--- src/rtl/ka_pkg.sv ---
// Shared Karatsuba definitions: operand widths, beat tag encoding and issue states.
// Used by the split/issue block and by the overlap combiner that consumes its beats.
package ka_pkg;

  localparam int N      = 50;
  localparam int OP_W   = N - 1;
  localparam int HALF_W = N / 2;

  // Tag values name the combiner input a beat's product is routed to
  localparam logic [1:0] TAG_LOW  = 2'd0;
  localparam logic [1:0] TAG_MID  = 2'd1;
  localparam logic [1:0] TAG_HIGH = 2'd2;

  typedef enum logic [1:0] {
    ST_IDLE = 2'd0,
    ST_LOW  = 2'd1,
    ST_HIGH = 2'd2,
    ST_MID  = 2'd3
  } issue_state_e;

endpackage

--- src/rtl/ka_half_split_49bit.sv ---
// Splits one GF(2) operand into low half, zero-extended high half and their XOR.
// Purely combinational; one instance per operand.
module ka_half_split_49bit #(
  parameter int n = 50
) (
  input  logic [n-2:0]   op,
  output logic [n/2-1:0] lo,
  output logic [n/2-1:0] hi,
  output logic [n/2-1:0] mid
);

  localparam int h_w  = n / 2;
  localparam int hi_w = n - 1 - h_w;

  always_comb begin
    lo             = op[h_w-1:0];
    hi             = '0;
    hi[hi_w-1:0]   = op[n-2:h_w];
    mid            = lo ^ hi;
  end

endmodule

--- src/rtl/ka_split_issue_49bit.sv ---
// Karatsuba decomposition issue stage: latches an operand pair and issues low, high
// and middle sub-products as three tagged beats. Macro KA_SPLIT_PRELOAD_EN lets a
// new pair be accepted on the MID handshake for one operation every 3 cycles.
//
// state   | meaning
// --------+------------------------------------------------------------
// IDLE    | waiting for an operand pair, in_ready=1
// LOW     | issuing lo(A) x lo(B), tag LOW
// HIGH    | issuing hi(A) x hi(B), tag HIGH
// MID     | issuing mid(A) x mid(B), tag MID, last beat of the operation
module ka_split_issue_49bit
  import ka_pkg::*;
#(
  parameter int n = N
) (
  input  logic           clk,
  input  logic           rst,
  input  logic [n-2:0]   A_in,
  input  logic [n-2:0]   B_in,
  input  logic           in_valid,
  output logic           in_ready,
  output logic [n/2-1:0] X_out,
  output logic [n/2-1:0] Y_out,
  output logic [1:0]     tag_out,
  output logic           last_out,
  output logic           out_valid,
  input  logic           out_ready
);

  localparam int op_w = n - 1;
  localparam int h_w  = n / 2;

  issue_state_e    state_q, state_d;
  logic [op_w-1:0] a_q, b_q;
  logic [h_w-1:0]  a_lo, a_hi, a_mid;
  logic [h_w-1:0]  b_lo, b_hi, b_mid;
  logic            accept;
  logic            beat_done;

  assign accept    = in_valid && in_ready;
  assign beat_done = out_valid && out_ready;

  ka_half_split_49bit #(.n(n)) u_split_a (
    .op  (a_q),
    .lo  (a_lo),
    .hi  (a_hi),
    .mid (a_mid)
  );

  ka_half_split_49bit #(.n(n)) u_split_b (
    .op  (b_q),
    .lo  (b_lo),
    .hi  (b_hi),
    .mid (b_mid)
  );

  always_ff @(posedge clk) begin
    if (rst) begin
      state_q <= ST_IDLE;
    end else begin
      state_q <= state_d;
    end
  end

  // Operands are only captured on accept, so later A_in/B_in activity is invisible
  always_ff @(posedge clk) begin
    if (rst) begin
      a_q <= '0;
      b_q <= '0;
    end else if (accept) begin
      a_q <= A_in;
      b_q <= B_in;
    end
  end

  always_comb begin
    state_d = state_q;
    case (state_q)
      ST_IDLE: if (accept)    state_d = ST_LOW;
      ST_LOW:  if (beat_done) state_d = ST_HIGH;
      ST_HIGH: if (beat_done) state_d = ST_MID;
      ST_MID:  if (beat_done) state_d = accept ? ST_LOW : ST_IDLE;
      default:                state_d = ST_IDLE;
    endcase
  end

  always_comb begin
    in_ready  = 1'b0;
    out_valid = 1'b0;
    X_out     = '0;
    Y_out     = '0;
    tag_out   = TAG_LOW;
    last_out  = 1'b0;
    case (state_q)
      ST_IDLE: in_ready = 1'b1;
      ST_LOW: begin
        out_valid = 1'b1;
        X_out     = a_lo;
        Y_out     = b_lo;
        tag_out   = TAG_LOW;
      end
      ST_HIGH: begin
        out_valid = 1'b1;
        X_out     = a_hi;
        Y_out     = b_hi;
        tag_out   = TAG_HIGH;
      end
      ST_MID: begin
        out_valid = 1'b1;
        X_out     = a_mid;
        Y_out     = b_mid;
        tag_out   = TAG_MID;
        last_out  = 1'b1;
`ifdef KA_SPLIT_PRELOAD_EN
        in_ready  = out_ready;
`else
        in_ready  = 1'b0;
`endif
      end
      default: in_ready = 1'b0;
    endcase
    // Reset masks the interface immediately so no beat or accept leaks through
    if (rst) begin
      in_ready  = 1'b0;
      out_valid = 1'b0;
      X_out     = '0;
      Y_out     = '0;
      tag_out   = TAG_LOW;
      last_out  = 1'b0;
    end
  end

endmodule

--- config.mk ---
export PLATFORM = ihp-sg13g2
export DESIGN_NAME = ka_split_issue_49bit
export DESIGN_NICKNAME = d
export VERILOG_FILES = /design/src/rtl/ka_pkg.sv /design/src/rtl/ka_half_split_49bit.sv /design/src/rtl/ka_split_issue_49bit.sv
export SDC_FILE = /design/constraint.sdc
export NUM_CORES = 1
export LEC_CHECK = 0
export ABC_AREA = 1
export ABC_CLOCK_PERIOD_IN_PS = 1400
export BUFFER_PORTS_ARGS = -buffer_cell sg13g2_buf_4
export CAP_MARGIN = 25
export CORE_MARGIN = 20
export CORE_UTILIZATION = 59
export CTS_CLUSTER_SIZE = 6
export DETAILED_ROUTE_END_ITERATION = 8
export GPL_ROUTABILITY_DRIVEN = 0
export PLACE_DENSITY = 0.88
export SYNTH_ARGS = -nofsm -noshare
export SYNTH_HDL_FRONTEND = slang
export SYNTH_SLANG_ARGS = --single-unit
--- constraint.sdc ---
create_clock -name clk -period 1.4 [get_ports clk]
set_input_delay 0.14 -clock clk [delete_from_list [all_inputs] [get_ports clk]]
set_output_delay 0.14 -clock clk [all_outputs]
set_load 0.01 [all_outputs]
Yosys cells after proc, flatten, opt, wreduce, memory -nomap -nowiden. Cells that the tools add are included.

Eq/ne operators: 7. Reduce and logical (&&, ||, !) cells: 5. Add/subtract/negate cells: 0. $lt $le $gt $ge: 0. Multiply operators: 0. Mux-type cells: 18. Divide/modulo/power cells: 0. Bitwise operators: 2. Shifts and indexed selects: 0.

Operators by type and width (count): $pmux 25 s3 (2); $mux 25 (2); $xor 25x24->25 (2); $mux 2 (5); $ne 2x2->1 const B (4); $pmux 2 s4 (1); $mux 1 (7); $eq 2x2->1 const B (2); $pmux 2 s2 (1); $reduce_and 4->1 (1); $reduce_or 3->1 (1); $eq 2x1->1 const B (1); $logic_and 1x1->1 (2); $logic_not 2->1 (1).

RAM bits: 0. Output and inout bits: 55. Logic and storage cells: 35. Memories: 0. ROM bits: 0. Latch bits: 0. Bits in registers: 100.

Logic depth before layout (Yosys ltp). Gate-level depths: netlist of the first run.

Depth in word-level cells: 7. Mapped depth: 8.

Hierarchy. A second synthesis of the first run with hierarchy kept.

Cells, all modules: 796. Area total of the unflattened synthesis: 10992.2 µm².

By module, submodules not included: ka_split_issue_49bit (area each 9540.7 µm², times used 1, cells each 644); ka_half_split_49bit (area each 725.8 µm², times used 2, cells each 76).

Worst setup path after synthesis of the first run. OpenSTA, ideal clock, no wires.

Kind: reg2out. Start point: register state_q[1]. End point: output tag_out[0]. Path buffers: 4. Slack: 439 ps. Stages on the path, launching flop included: 7. Arrival: 821 ps. Path through: dfrbpq_1 buf_8 inv_4 buf_2 buf_2 nor3_1 buf_1.

Cells in the longest elaborated chain, start to end: 3.

RTL lines: from (decl) (RTL line ka_split_issue_49bit.sv:33) `issue_state_e state_q, state_d;`; from (signal assigned) (RTL line ka_split_issue_49bit.sv:61) `state_q <= state_d;`; $eq 2x2->1 (RTL line ka_split_issue_49bit.sv:94) `case (state_q)`; $pmux 2 s2 * (RTL line ka_split_issue_49bit.sv:94); $mux 2 * (RTL line ka_split_issue_49bit.sv:123) `if (rst) begin`; to (decl) (RTL line ka_split_issue_49bit.sv:24) `output logic [1:0] tag_out,`.

Every way passes the cells marked *; elsewhere a longest branch is shown, timed or not.

Worst setup path in the final report of the first run.
Start point: register state_q[0]. End point: output Y_out[3].

Cells in the longest elaborated chain, start to end: 3.

RTL lines: $eq 2x2->1 / $eq 2x1->1 (equally long branches) (RTL line ka_split_issue_49bit.sv:94); $pmux 25 s3 * (RTL line ka_split_issue_49bit.sv:94); $mux 25 * (RTL line ka_split_issue_49bit.sv:123); to (decl) (RTL line ka_split_issue_49bit.sv:23) `output logic [n/2-1:0] Y_out,`.

Marks and branches as above.

==> key figures, run 1 <==
Routing
  • Drc violations: 0
  • Wire length after detailed routing: 28.8 mm
  • DR WL Metal4: 2.89 mm
  • Antenna Nets Post-Route: 0
  • Vias: 6489
  • Via density per instance: 5.89
  • Routed length per placed instance: 26.2 µm
  • DRT Pass-1 Iters: 4
  • Metal2 wire length: 15.6 mm
  • DRT iter0 DRCs: 580
  • Wire length on Metal3: 10.4 mm

Final layout
  • Ant. Diodes: 0
  • Layout Cells excl Fill: 1102
  • Synth-to-Final Area Change: 45.8%
  • Core Util, Final: 88.3%
  • Final Net Count: 1194
  • Proportion of layout cells with a drive suffix above 1: 20.9%
  • # fillers: 507

Synthesis
  • Warnings, synthesis: 1
  • Yosys top cell area share: 48.0%
  • Xor/xnor share of the synthesized area: 0.142%
  • Post-synthesis cell count: 704
  • Library cells used by synthesis: 20
  • Largest family of logic cells by synthesized area: simple AND/OR/NAND/NOR gates
  • Post-synthesis area per instance: 14.5 µm²
  • Simple-Gate Fraction of Synth Area: 17.8%
  • Complex-gate fraction of the synthesized area: 17.3%
  • Post-synth top area cell: dfrbpq_1
  • Mux cell area share after synthesis: 0%
  • Cell Area, Synth: 10200 µm²
  • Synth top area cells: dfrbpq_1 (48%), o21ai_1 (13%), inv_1 (7.2%)
  • Post-synthesis register bit count: 100
  • Sequential area share after synthesis: 48.0%

Placed design
  • # placed instances: 1000
  • Post-DP HPWL: 19.0 mm
  • Pre-CTS WS: 0.195 ns
  • Port-buffer cells: 156

Worst setup path
  • Setup crit end kind: output port
  • CP Launch Point: state_q[0]
  • CP Launch Type: flip-flop
  • Worst r2r src: state_q[0]
  • Reg2Reg Depth: 10
  • Crit-path max FO: 8
  • Worst EP required: 1.26 ns
  • Setup CP Type: flip-flop to output port
  • Crit path DAT: 1.27 ns

Clock tree
  • CTS Buffer Depth: 2
  • Clock slew at reported path FFs: 0.04 ns
  • Root Driver: buf_4
  • TritonCTS Sinks: 100
  • Worst-Skew Late Latency: 0.34 ns
  • H-tree depth: 4
  • Clock tree from TritonCTS: built
  • CTS Buf Count: 17

Min path
  • Min-delay src: A_in[26]
  • Min-delay worst type: input pin to flip-flop
  • Hold Path Depth: 3

Floorplan
  • Io pins: 157
  • Row count: 34
  • Full die area: 29400 µm²
  • Core Region: 16800 µm²
  • Die Span X: 172 µm
  • DIE HEIGHT: 172 µm
  • Tap Cells: 0
  • Initial core utilization: 60.6%

GRT
  • Antenna violations before repair: 0
  • Remaining Overflow, GRT: 0
  • Global-route wire length before repair: 40.4 mm
  • Largest net degree at the start of global routing: 17
  • Vias in the first global route: 5848
  • Total Routing Usage GR: 12.2%

Power and ir drop
  • P_leak: 0.270 µW
  • Total Power: 7160 µW
  • PD cells: 481 nW/µm²
  • Worst VDD drop: 10100 µV

STA
  • Slew Limit Headroom: 90.9%
  • Setup Skew: 0.00565 ns
  • Fin crit share: 100%
  • Worst-margin pin slew: 0.227 ns
  • Post-layout min period: 1.41 ns
  • Max-fanout violation count: 1
  • Setup violators final: 1
  • F_max: 0.711 GHz
  • Setup ws final: -0.00643 ns
  • Final Hold Vio Count: 0
  • RSZ-0062 raised after global routing: yes
  • Final hold slack: 0.00805 ns
  • Slew Limit Fails: 0

Run status
  • Failing checks: fanout limit, setup timing
  • Outcome: complete, but fails checks

Job
  • Max-Cap Viols: 0
power breakdown:
group	switching (µW)	internal [µW]	total, µW
logic	640	545	1180
registers	92.9	4220	4310
clock network	777	889	1670
sequential cells by signal, indices dropped and copies added, names as in the netlist:
name and count:
state_q 2, a_q 49, b_q 49
cell usage in the layout, fill, tap and decap left out:
master,netlist,final
a21oi_1,48,48
o21ai_1,146,146
inv_2,2,2
nor2b_1,3,3
buf_2,7,13
nand3_1,61,61
xnor2_1,1,1
buf_8,13,20
buf_1,23,76
nand2_2,1,8
inv_4,1,1
buf_4,6,164
nand2_1,67,60
dfrbpq_1,100,98
dfrbpq_2,0,2
dlygate4sd3_1,0,70
nor2_2,1,1
tiehi,1,100
nor3_2,0,19
nor2_1,2,2
nor3_1,79,60
inv_1,135,147
Yosys cell counts:
library cell    n
nor2b_1         3
buf_8          13
buf_2           7
nor3_1         79
o21ai_1       146
buf_16          7
inv_2           2
nand2_2         1
tiehi           1
buf_1          23
nor2_2          1
nor2_1          2
nand3_1        61
buf_4           6
inv_1         135
inv_4           1
a21oi_1        48
nand2_1        67
xnor2_1         1
dfrbpq_1      100
path summary, 6_finish.rpt:
kind	end	slack (ns)
max reg2reg	b_q[0]	0.05
min reg2reg	a_q[16]	0.29
min	a_q[26]	0.008
max	Y_out[3]	-0.006
cells by family after synthesis:
group,Yosys count
other,1
buffers and inverters,194
XOR/XNOR,1
AND/OR/NAND/NOR,214
AO/OA/AOI/OAI,194
flip-flops,100
repair_timing:
action | 4_1_cts | 5_1_grt
hold buffers | 63 | 7
hold endpoints to repair | 63 | 7
setup endpoints to repair | 38 | 39
resized for setup | 21 | 39
pin swaps | 0 | 2
setup buffers | 1 | 2
critical path: stages (launching register included):
cell,delay [ns]
dfrbpq_2,0.22
buf_8,0.10
buf_2,0.13
nand2_1,0.11
o21ai_1,0.08
inv_1,0.08
nor3_2,0.10
buf_4,0.12
per-layer routing:
layer	GRT usage, %	vias up	share of wire [%]
Metal5	0	-	0.052
Metal4	0.925	2	10
Metal2	34.8	2997	54
Metal3	15.4	435	36
Metal1	-	3055	-
stage by stage:
step	area, µm²	TNS, ns
2_1_floorplan	10900	0
3_3_place_gp	13000	0
3_5_place_dp	13000	0
4_1_cts	14500	0
5_1_grt	14900	-0.999
6_report	14900	-0.00643
layout make-up:
| class | instances | area, µm² | share of cell area [%] |
|---|---|---|---|
| multi-input cells | 409 | 3760 | 25.3 |
| clock inverters | 12 | 65.3 | 0.439 |
| repair buffers | 326 | 4270 | 28.7 |
| inverters | 138 | 760 | 5.11 |
| clock buffers | 17 | 392 | 2.63 |
| flip-flops and latches | 100 | 4900 | 33.0 |
| tie cells | 100 | 726 | 4.88 |
(Power assumes the default switching activity.)
==> run 2, diff against run 1 <==
Settings changed: ABC_AREA 1 to default, CORE_UTILIZATION 59 to 60.
==> run 2 against run 1 <==
Against the previous run: the run ends with fanout limit unresolved; synthesized cell count down 7.0%; non-clock buffer count down 86; clock power down 3%; combinational power down 13%; final cell count down 12%; global-route usage down 2.2 points; sequential cell count unchanged; critical endpoint is now Y_out[10]; largest power group unchanged.
==> key figures, run 2 <==
Run status
  • Outcome: complete, but fails checks
  • Failing checks: fanout limit

STA
  • Setup Skew: 0.00446 ns (-0.00119 ns)
  • Fin crit share: 96.5% (-4.0 points)
  • Slew Limit Headroom: 90.2% (-0.78 points)
  • Max-fanout violation count: 1 (unchanged)
  • Setup TNS Final: 0 ns (+0.00643 ns)
  • Final hold slack: 0.0589 ns (+0.0508 ns)
  • Setup ws final: 0.0495 ns (+0.0560 ns)
  • Setup violators final: 0 (-1)
  • Slew Limit Fails: 0 (unchanged)
  • Final Hold Vio Count: 0 (unchanged)
  • F_max: 0.740 GHz (+4.1%)
  • Post-layout min period: 1.35 ns (-0.0560 ns)
  • Worst-margin pin slew: 0.246 ns (+0.0194 ns)
  • RSZ-0062 raised after global routing: yes

GRT
  • Vias in the first global route: 5253 (-10%)
  • Global-route wire length before repair: 35.1 mm (-13%)
  • Antenna violations before repair: 0 (unchanged)
  • Total Routing Usage GR: 9.93% (-2.2 points)
  • Largest net degree at the start of global routing: 17 (unchanged)
  • Remaining Overflow, GRT: 0 (unchanged)

Routing
  • Antenna Nets Post-Route: 0 (unchanged)
  • DRT iter0 DRCs: 225 (-61%)
  • Routed length per placed instance: 23.1 µm (-12%)
  • Wire length after detailed routing: 22.4 mm (-22%)
  • Via density per instance: 4.99 (-15%)
  • Vias: 4850 (-25%)
  • DRT Pass-1 Iters: 4 (unchanged)
  • Drc violations: 0 (unchanged)

Clock tree
  • Worst-Skew Late Latency: 0.34 ns (about the same)
  • Root Driver: buf_4
  • CTS Buffer Depth: 2 (unchanged)
  • Clock tree from TritonCTS: built
  • CTS Buf Count: 17 (unchanged)
  • H-tree depth: 4 (unchanged)
  • Clock slew at reported path FFs: 0.04 ns (about the same)
  • TritonCTS Sinks: 100 (unchanged)

Synthesis
  • Warnings, synthesis: 1 (unchanged)
  • Post-synthesis area per instance: 16.9 µm² (+17%)
  • Yosys top cell area share: 44.3% (-3.7 points)
  • Cell Area, Synth: 11100 µm² (+8.5%)
  • Post-synthesis cell count: 655 (-7.0%)
  • Post-synth top area cell: dfrbpq_1
  • Count leader, synth: nor2b_1
  • Top FF cell, synth: dfrbpq_1
  • Library cells used by synthesis: 17 (-15%)
  • Post-synthesis register bit count: 100 (unchanged)
  • Sequential area share after synthesis: 44.3% (-3.7 points)
  • Leading cell types by count after synthesis: nor2b_1 (197), dfrbpq_1 (100), mux2_1 (99)
  • Synth top area cells: dfrbpq_1 (44%), mux2_1 (16%), nor2b_1 (16%)

Floorplan
  • Io pins: 157 (unchanged)
  • Full die area: 30900 µm² (+5.1%)
  • Initial core utilization: 61.8% (+1.2 points)
  • Tap Cells: 0 (unchanged)
  • Row count: 35 (+2.9%)
  • Die Span X: 176 µm (+2.5%)
  • DIE HEIGHT: 176 µm (+2.5%)
  • Core Region: 17900 µm² (+6.3%)

Power and ir drop
  • Switching part of the total power: 17.6% (-3.4 points)
  • Clk network pwr share: 23.7% (+0.4 points)
  • Worst VDD drop: 4410 µV (-56%)
  • PD cells: 471 nW/µm² (-2.1%)
  • Sequential power share: 61.3% (+1.1 points)
  • Power share of the combinational group: 15.0% (-1.5 points)
  • Switching pwr: 1210 µW (-20%)
  • Cell internal pwr: 5660 µW (about the same)
  • P_leak: 0.324 µW (+20%)

Worst setup path
  • CP Launch Type: flip-flop
  • Critical Path Slowest Stage Cell: dfrbpq_2
  • CP cell instances: buf_4 -> buf_4 -> nand2_1 -> xnor2_1 -> nor2_1 -> buf_4
  • Crit-path max cell delay: 0.23 ns (about the same)
  • Setup CP Type: flip-flop to output port
  • Crit path DAT: 1.21 ns (-0.06 ns)
  • Worst EP required: 1.26 ns (about the same)
  • Setup crit end kind: output port
  • Crit-path max FO: 8 (unchanged)
  • Most frequent CP cell: buf_4

Final layout
  • Layout Cells excl Fill: 971 (-12%)
  • Synth-to-Final Area Change: 31.7%
  • Most common cell after layout, fill and taps aside: nor2b_1
  • Final Net Count: 1063 (-11%)
  • Ant. Diodes: 0 (unchanged)
  • Proportion of layout cells with a drive suffix above 1: 20.9% (+0.035 points)
  • Top flop regs: a_q: 49 flops, b_q: 49 flops, state_q: 2 flops
  • Highest-count cells in the layout ignoring fill and taps: nor2b_1 (196), buf_4 (163), tiehi (100)

Placed design
  • Post-DP HPWL: 18.3 mm (-3.7%)
  • Port-buffer cells: 156 (unchanged)
  • # placed instances: 938 (-6.2%)
  • Pre-CTS WS: 0.158 ns (-0.0365 ns)

Job
  • Max-Cap Viols: 0 (unchanged)

Min path
  • Min-delay worst type: input pin to flip-flop
==> run 2: cell count changes after synthesis, moves of 30 or more <==
cell,before,now
nand2_1,67,97
o21ai_1,146,1
mux2_1,0,99
xnor2_1,1,49
nor2b_1,3,197
a21oi_1,48,0
nor3_1,79,2
nor2_1,2,51
inv_1,135,1
nand3_1,61,0
==> run 2: layout make-up <==
class | count | area [µm²]
clock inverters | 12 | 65.3
multi-input cells | 501 | 5460
repair buffers | 240 | 3020
tie cells | 100 | 726
flip-flops and latches | 100 | 4900
clock buffers | 17 | 392
inverters | 1 | 5.44
fillers | 704 | 3340
==> run 2: worst max-delay path: cells and delay by family, from the launching register on <==
family	cells	cell delay (ns)
simple gates	2	0.17
xor+xnor	1	0.10
flops	1	0.23
buf+inv	3	0.38
==> run 2: metrics by stage <==
stage	power (µW)	area, µm²	util, %
after floorplan	4960	11800	-
after global placement	5210	14000	78.2
after detailed placement	5250	14000	78.2
after CTS	6880	14500	81.0
after global routing	7080	14600	81.4
final	6870	14600	81.4
==> run 2: kinds of logic after synthesis <==
logic type / Yosys count / synth area share (%)
and+or+nand+nor: 352 / 26.5
buffers and inverters: 53 / 6.46
other: 1 / 0.0656
muxes: 99 / 16.2
DFF: 100 / 44.3
AOI/OAI and AO/OA: 1 / 0.0820
xor gates and xnor gates: 49 / 6.43
==> run 2: routing by layer <==
layer	global-route usage (%)	vias to the layer above	wire (µm)
Metal1	-	2652	-
Metal2	26.0	2154	12600
Metal3	15.0	42	9580
Metal4	0.103	2	285
Metal5	0	-	0
==> run 2: repair_timing <==
| item | CTS | global route |
|---|---|---|
| setup buffers | 2 | 2 |
| setup endpoints to repair | 44 | 34 |
| gates resized for setup | 14 | 11 |
| hold buffers | 0 | 0 |
| pin swaps | 0 | 0 |
==> run 2: path summary, 6_finish.rpt <==
| kind | from | endpoint | slack (ns) | cells after the start |
|---|---|---|---|---|
| setup / recovery | state_q[1] | Y_out[10] | 0.05 | 6 |
| hold / removal | B_in[38] | b_q[38] | 0.06 | 3 |
| hold reg to reg | b_q[8] | b_q[8] | 0.39 | 2 |
| setup reg to reg | state_q[1] | b_q[4] | 0.14 | 6 |
==> run 2: power by group through the flow <==
stage	Sequential [µW]	Combinational, µW	Clock (µW)
after floorplan	4220	741	0
after global placement	4240	968	0
after detailed placement	4250	994	0
after CTS	4210	1020	1650
after global routing	4230	1110	1740
final	4210	1030	1620
==> run 3, diff against run 2 <==
Settings changed: PLACE_DENSITY 0.88 to 0.86, SYNTH_HIERARCHICAL from default to 1.
==> run 3 against run 2 <==
Against the previous run: the flow still finishes with violations (fanout limit); non-clock buffer count up 25; largest cell class unchanged; worst hold slack better by 0.043 ns; routed wire length up 11%; sequential share of layout area down 3.8 points; die area is 14% higher; first-iteration DRC count rose by 19%; sequential cell count is the same; combinational power is 46% higher; largest power group unchanged; power rose by 22%; synthesized cell count up 26%; final cell count is 8.3% higher.
==> key figures, run 3 <==
Routing
  • Antenna Nets Post-Route: 0 (unchanged)
  • DRT iter0 DRCs: 267 (+19%)
  • Drc violations: 0 (unchanged)
  • DRT Pass-1 Iters: 4 (unchanged)
  • DR WL Metal4: 590 µm (+110%)
  • Vias: 5468 (+13%)
  • Wire length after detailed routing: 24.9 mm (+11%)
  • Wire length on Metal3: 10.5 mm (+9.3%)
  • Routed length per placed instance: 23.7 µm (+2.6%)
  • Via density per instance: 5.20 (+4.1%)
  • Metal2 wire length: 13.9 mm (+10%)

Synthesis
  • Count leader, synth: nor2b_1
  • Post-synthesis register bit count: 100 (unchanged)
  • Yosys top cell area share: 37.6% (-6.7 points)
  • Warnings, synthesis: 5 (+4)
  • Post-synthesis cell count: 824 (+26%)
  • Top FF cell, synth: dfrbpq_1
  • Synth top area cells: dfrbpq_1 (38%), mux2_1 (21%), nor2b_1 (14%)
  • Library cells used by synthesis: 20 (+3)
  • Leading cell types by count after synthesis: nor2b_1 (196), mux2_1 (149), buf_1 (133)
  • Sequential area share after synthesis: 37.6% (-6.7 points)
  • Post-synth top area cell: dfrbpq_1
  • Post-synthesis area per instance: 15.8 µm² (-6.3%)
  • Cell Area, Synth: 13000 µm² (+18%)

Final layout
  • Top flop regs: a_q: 49 flops, b_q: 49 flops, state_q: 2 flops
  • FF/Latch Area: 4900 µm² (unchanged)
  • Most common cell after layout, fill and taps aside: nor2b_1
  • Final Net Count: 1144 (+7.6%)
  • Proportion of layout cells with a drive suffix above 1: 21.9% (+0.96 points)
  • Ant. Diodes: 0 (unchanged)
  • # fillers: 895 (+27%)
  • Core Util, Final: 77.8% (-3.5 points)
  • Highest-count cells in the layout ignoring fill and taps: nor2b_1 (196), buf_4 (165), mux2_1 (149)
  • Multi-input logic area: 6660 µm² (+22%)
  • Synth-to-Final Area Change: 25.9%

Worst setup path
  • Critical Path Slowest Stage Cell: dfrbpq_2
  • Worst path bufs/invs: 4 (+1)
  • Setup crit end kind: output port
  • CP Launch Type: flip-flop
  • Crit path DAT: 1.21 ns (about the same)
  • Crit-path max FO: 8 (unchanged)
  • Crit-path max cell delay: 0.23 ns (about the same)
  • CP cell instances: buf_8 -> buf_2 -> buf_1 -> a21oi_1 -> nor3_1 -> buf_4
  • Top delay family on crit path: buffers and inverters
  • Setup CP Type: flip-flop to output port
  • Worst EP required: 1.26 ns (about the same)

Clock tree
  • H-tree depth: 4 (unchanged)
  • CTS Buf Count: 17 (unchanged)
  • Root Driver: buf_8
  • Clock slew at reported path FFs: 0.03 ns (about the same)
  • Clock tree from TritonCTS: built
  • Worst-Skew Late Latency: 0.29 ns (-0.05 ns)
  • CTS Buffer Depth: 2 (unchanged)
  • TritonCTS Sinks: 100 (unchanged)

STA
  • Setup violators final: 0 (unchanged)
  • Worst-margin pin slew: 0.233 ns (-0.0133 ns)
  • Final Hold Vio Count: 0 (unchanged)
  • Slew Limit Headroom: 90.7% (+0.53 points)
  • Final hold slack: 0.102 ns (+0.0432 ns)
  • Slew Limit Fails: 0 (unchanged)
  • Setup Skew: 0.00531 ns (+0.000849 ns)
  • Post-layout min period: 1.35 ns (+0.00159 ns)
  • RSZ-0062 raised after global routing: yes
  • F_max: 0.740 GHz (-0.12%)
  • Max-fanout violation count: 1 (unchanged)
  • Fin crit share: 96.6% (+0.11 points)

GRT
  • Antenna violations before repair: 0 (unchanged)
  • Largest net degree at the start of global routing: 17 (unchanged)
  • Vias in the first global route: 5851 (+11%)
  • Total Routing Usage GR: 9.61% (-0.32 points)
  • Remaining Overflow, GRT: 0 (unchanged)
  • Global-route wire length before repair: 39.3 mm (+12%)

Min path
  • Min-delay worst type: input pin to flip-flop

Floorplan
  • DIE HEIGHT: 187 µm (+6.6%)
  • Core Region: 21100 µm² (+18%)
  • Io pins: 157 (unchanged)
  • Initial core utilization: 61.8% (about the same)
  • Die Span X: 187 µm (+6.6%)
  • Full die area: 35100 µm² (+14%)
  • Tap Cells: 0 (unchanged)
  • Row count: 38 (+8.6%)

Power and ir drop
  • P_leak: 0.422 µW (+31%)
  • Total Power: 8390 µW (+22%)
  • PD cells: 511 nW/µm² (+8.5%)
  • Worst VDD drop: 5550 µV (+26%)

Run status
  • Failing checks: fanout limit
  • Outcome: complete, but fails checks

Job
  • Max-Cap Viols: 0 (unchanged)

Placed design
  • Port-buffer cells: 156 (unchanged)
  • Post-DP HPWL: 19.6 mm (+7.1%)
[run 3: final timing paths]
path	cells after the start	end	slack (ns)	from
setup reg to reg	6	a_q[34]	0.22	state_q[0]
hold / removal	3	b_q[16]	0.10	B_in[16]
setup / recovery	6	X_out[23]	0.05	state_q[0]
hold reg to reg	2	a_q[25]	0.40	a_q[25]
[run 3: metal layers]
layer   vias to the layer above  track usage [%]  part of all wire [%]
Metal5                        -                0                     0
Metal4                        0                0                   2.4
Metal3                       75             14.5                    42
Metal2                     2380             25.2                    56
Metal1                     3013                -                     -
[run 3: power breakdown]
group / switching, µW / internal, µW
combinational: 584 / 918
clock: 883 / 1740
sequential: 125 / 4150
total: 1590 / 6800
[run 3: cells by family (layout without fill, tap and decap cells)]
| group | Yosys count | after routing | synth area share, % |
|---|---|---|---|
| other cells | 3 | 102 | 0.167 |
| buf+inv | 167 | 296 | 12.0 |
| compound gates | 51 | 51 | 3.55 |
| flops | 100 | 100 | 37.6 |
| simple gates | 305 | 305 | 20.5 |
| mux | 149 | 149 | 20.7 |
| xor+xnor | 49 | 49 | 5.46 |
[run 3: stage by stage]
stage | cell area (µm²) | setup TNS (ns) | instances | setup slack [ns]
floorplan | 13800 | 0 | 923 | 0.429
global placement | 15400 | 0 | 1021 | 0.218
detailed placement | 15400 | 0 | 1021 | 0.185
CTS | 16300 | 0 | 1050 | 0.00224
global route | 16400 | -0.102 | 1052 | -0.0263
finish | 16400 | 0 | 1052 | 0.0480
[run 3: worst reg2reg max path, delay by kind of cell, from the launching register on]
family                 cells  stage delay [ns]
muxes                      1             0.22
and+or+nand+nor            2             0.21
buffers and inverters      3             0.40
DFF                        1             0.22
[run 3: cell type report]
| type | count | share of cell area (%) |
|---|---|---|
| multi-input cells | 554 | 40.6 |
| clock buffers | 17 | 4.56 |
| inverters | 2 | 0.0995 |
| repair buffers | 265 | 20.0 |
| flip-flops and latches | 100 | 29.9 |
| clock inverters | 12 | 0.398 |
| tie cells | 102 | 4.51 |
[run 3: what timing repair did]
item                                    4_1_cts  5_1_grt
pin swaps                                     0        1
gates resized for setup                      19       27
endpoints found under the setup margin       46       37
gates cloned                                  0        0
hold buffers                                  0        0
setup buffers                                 0        2
hold endpoints to repair                      0        0
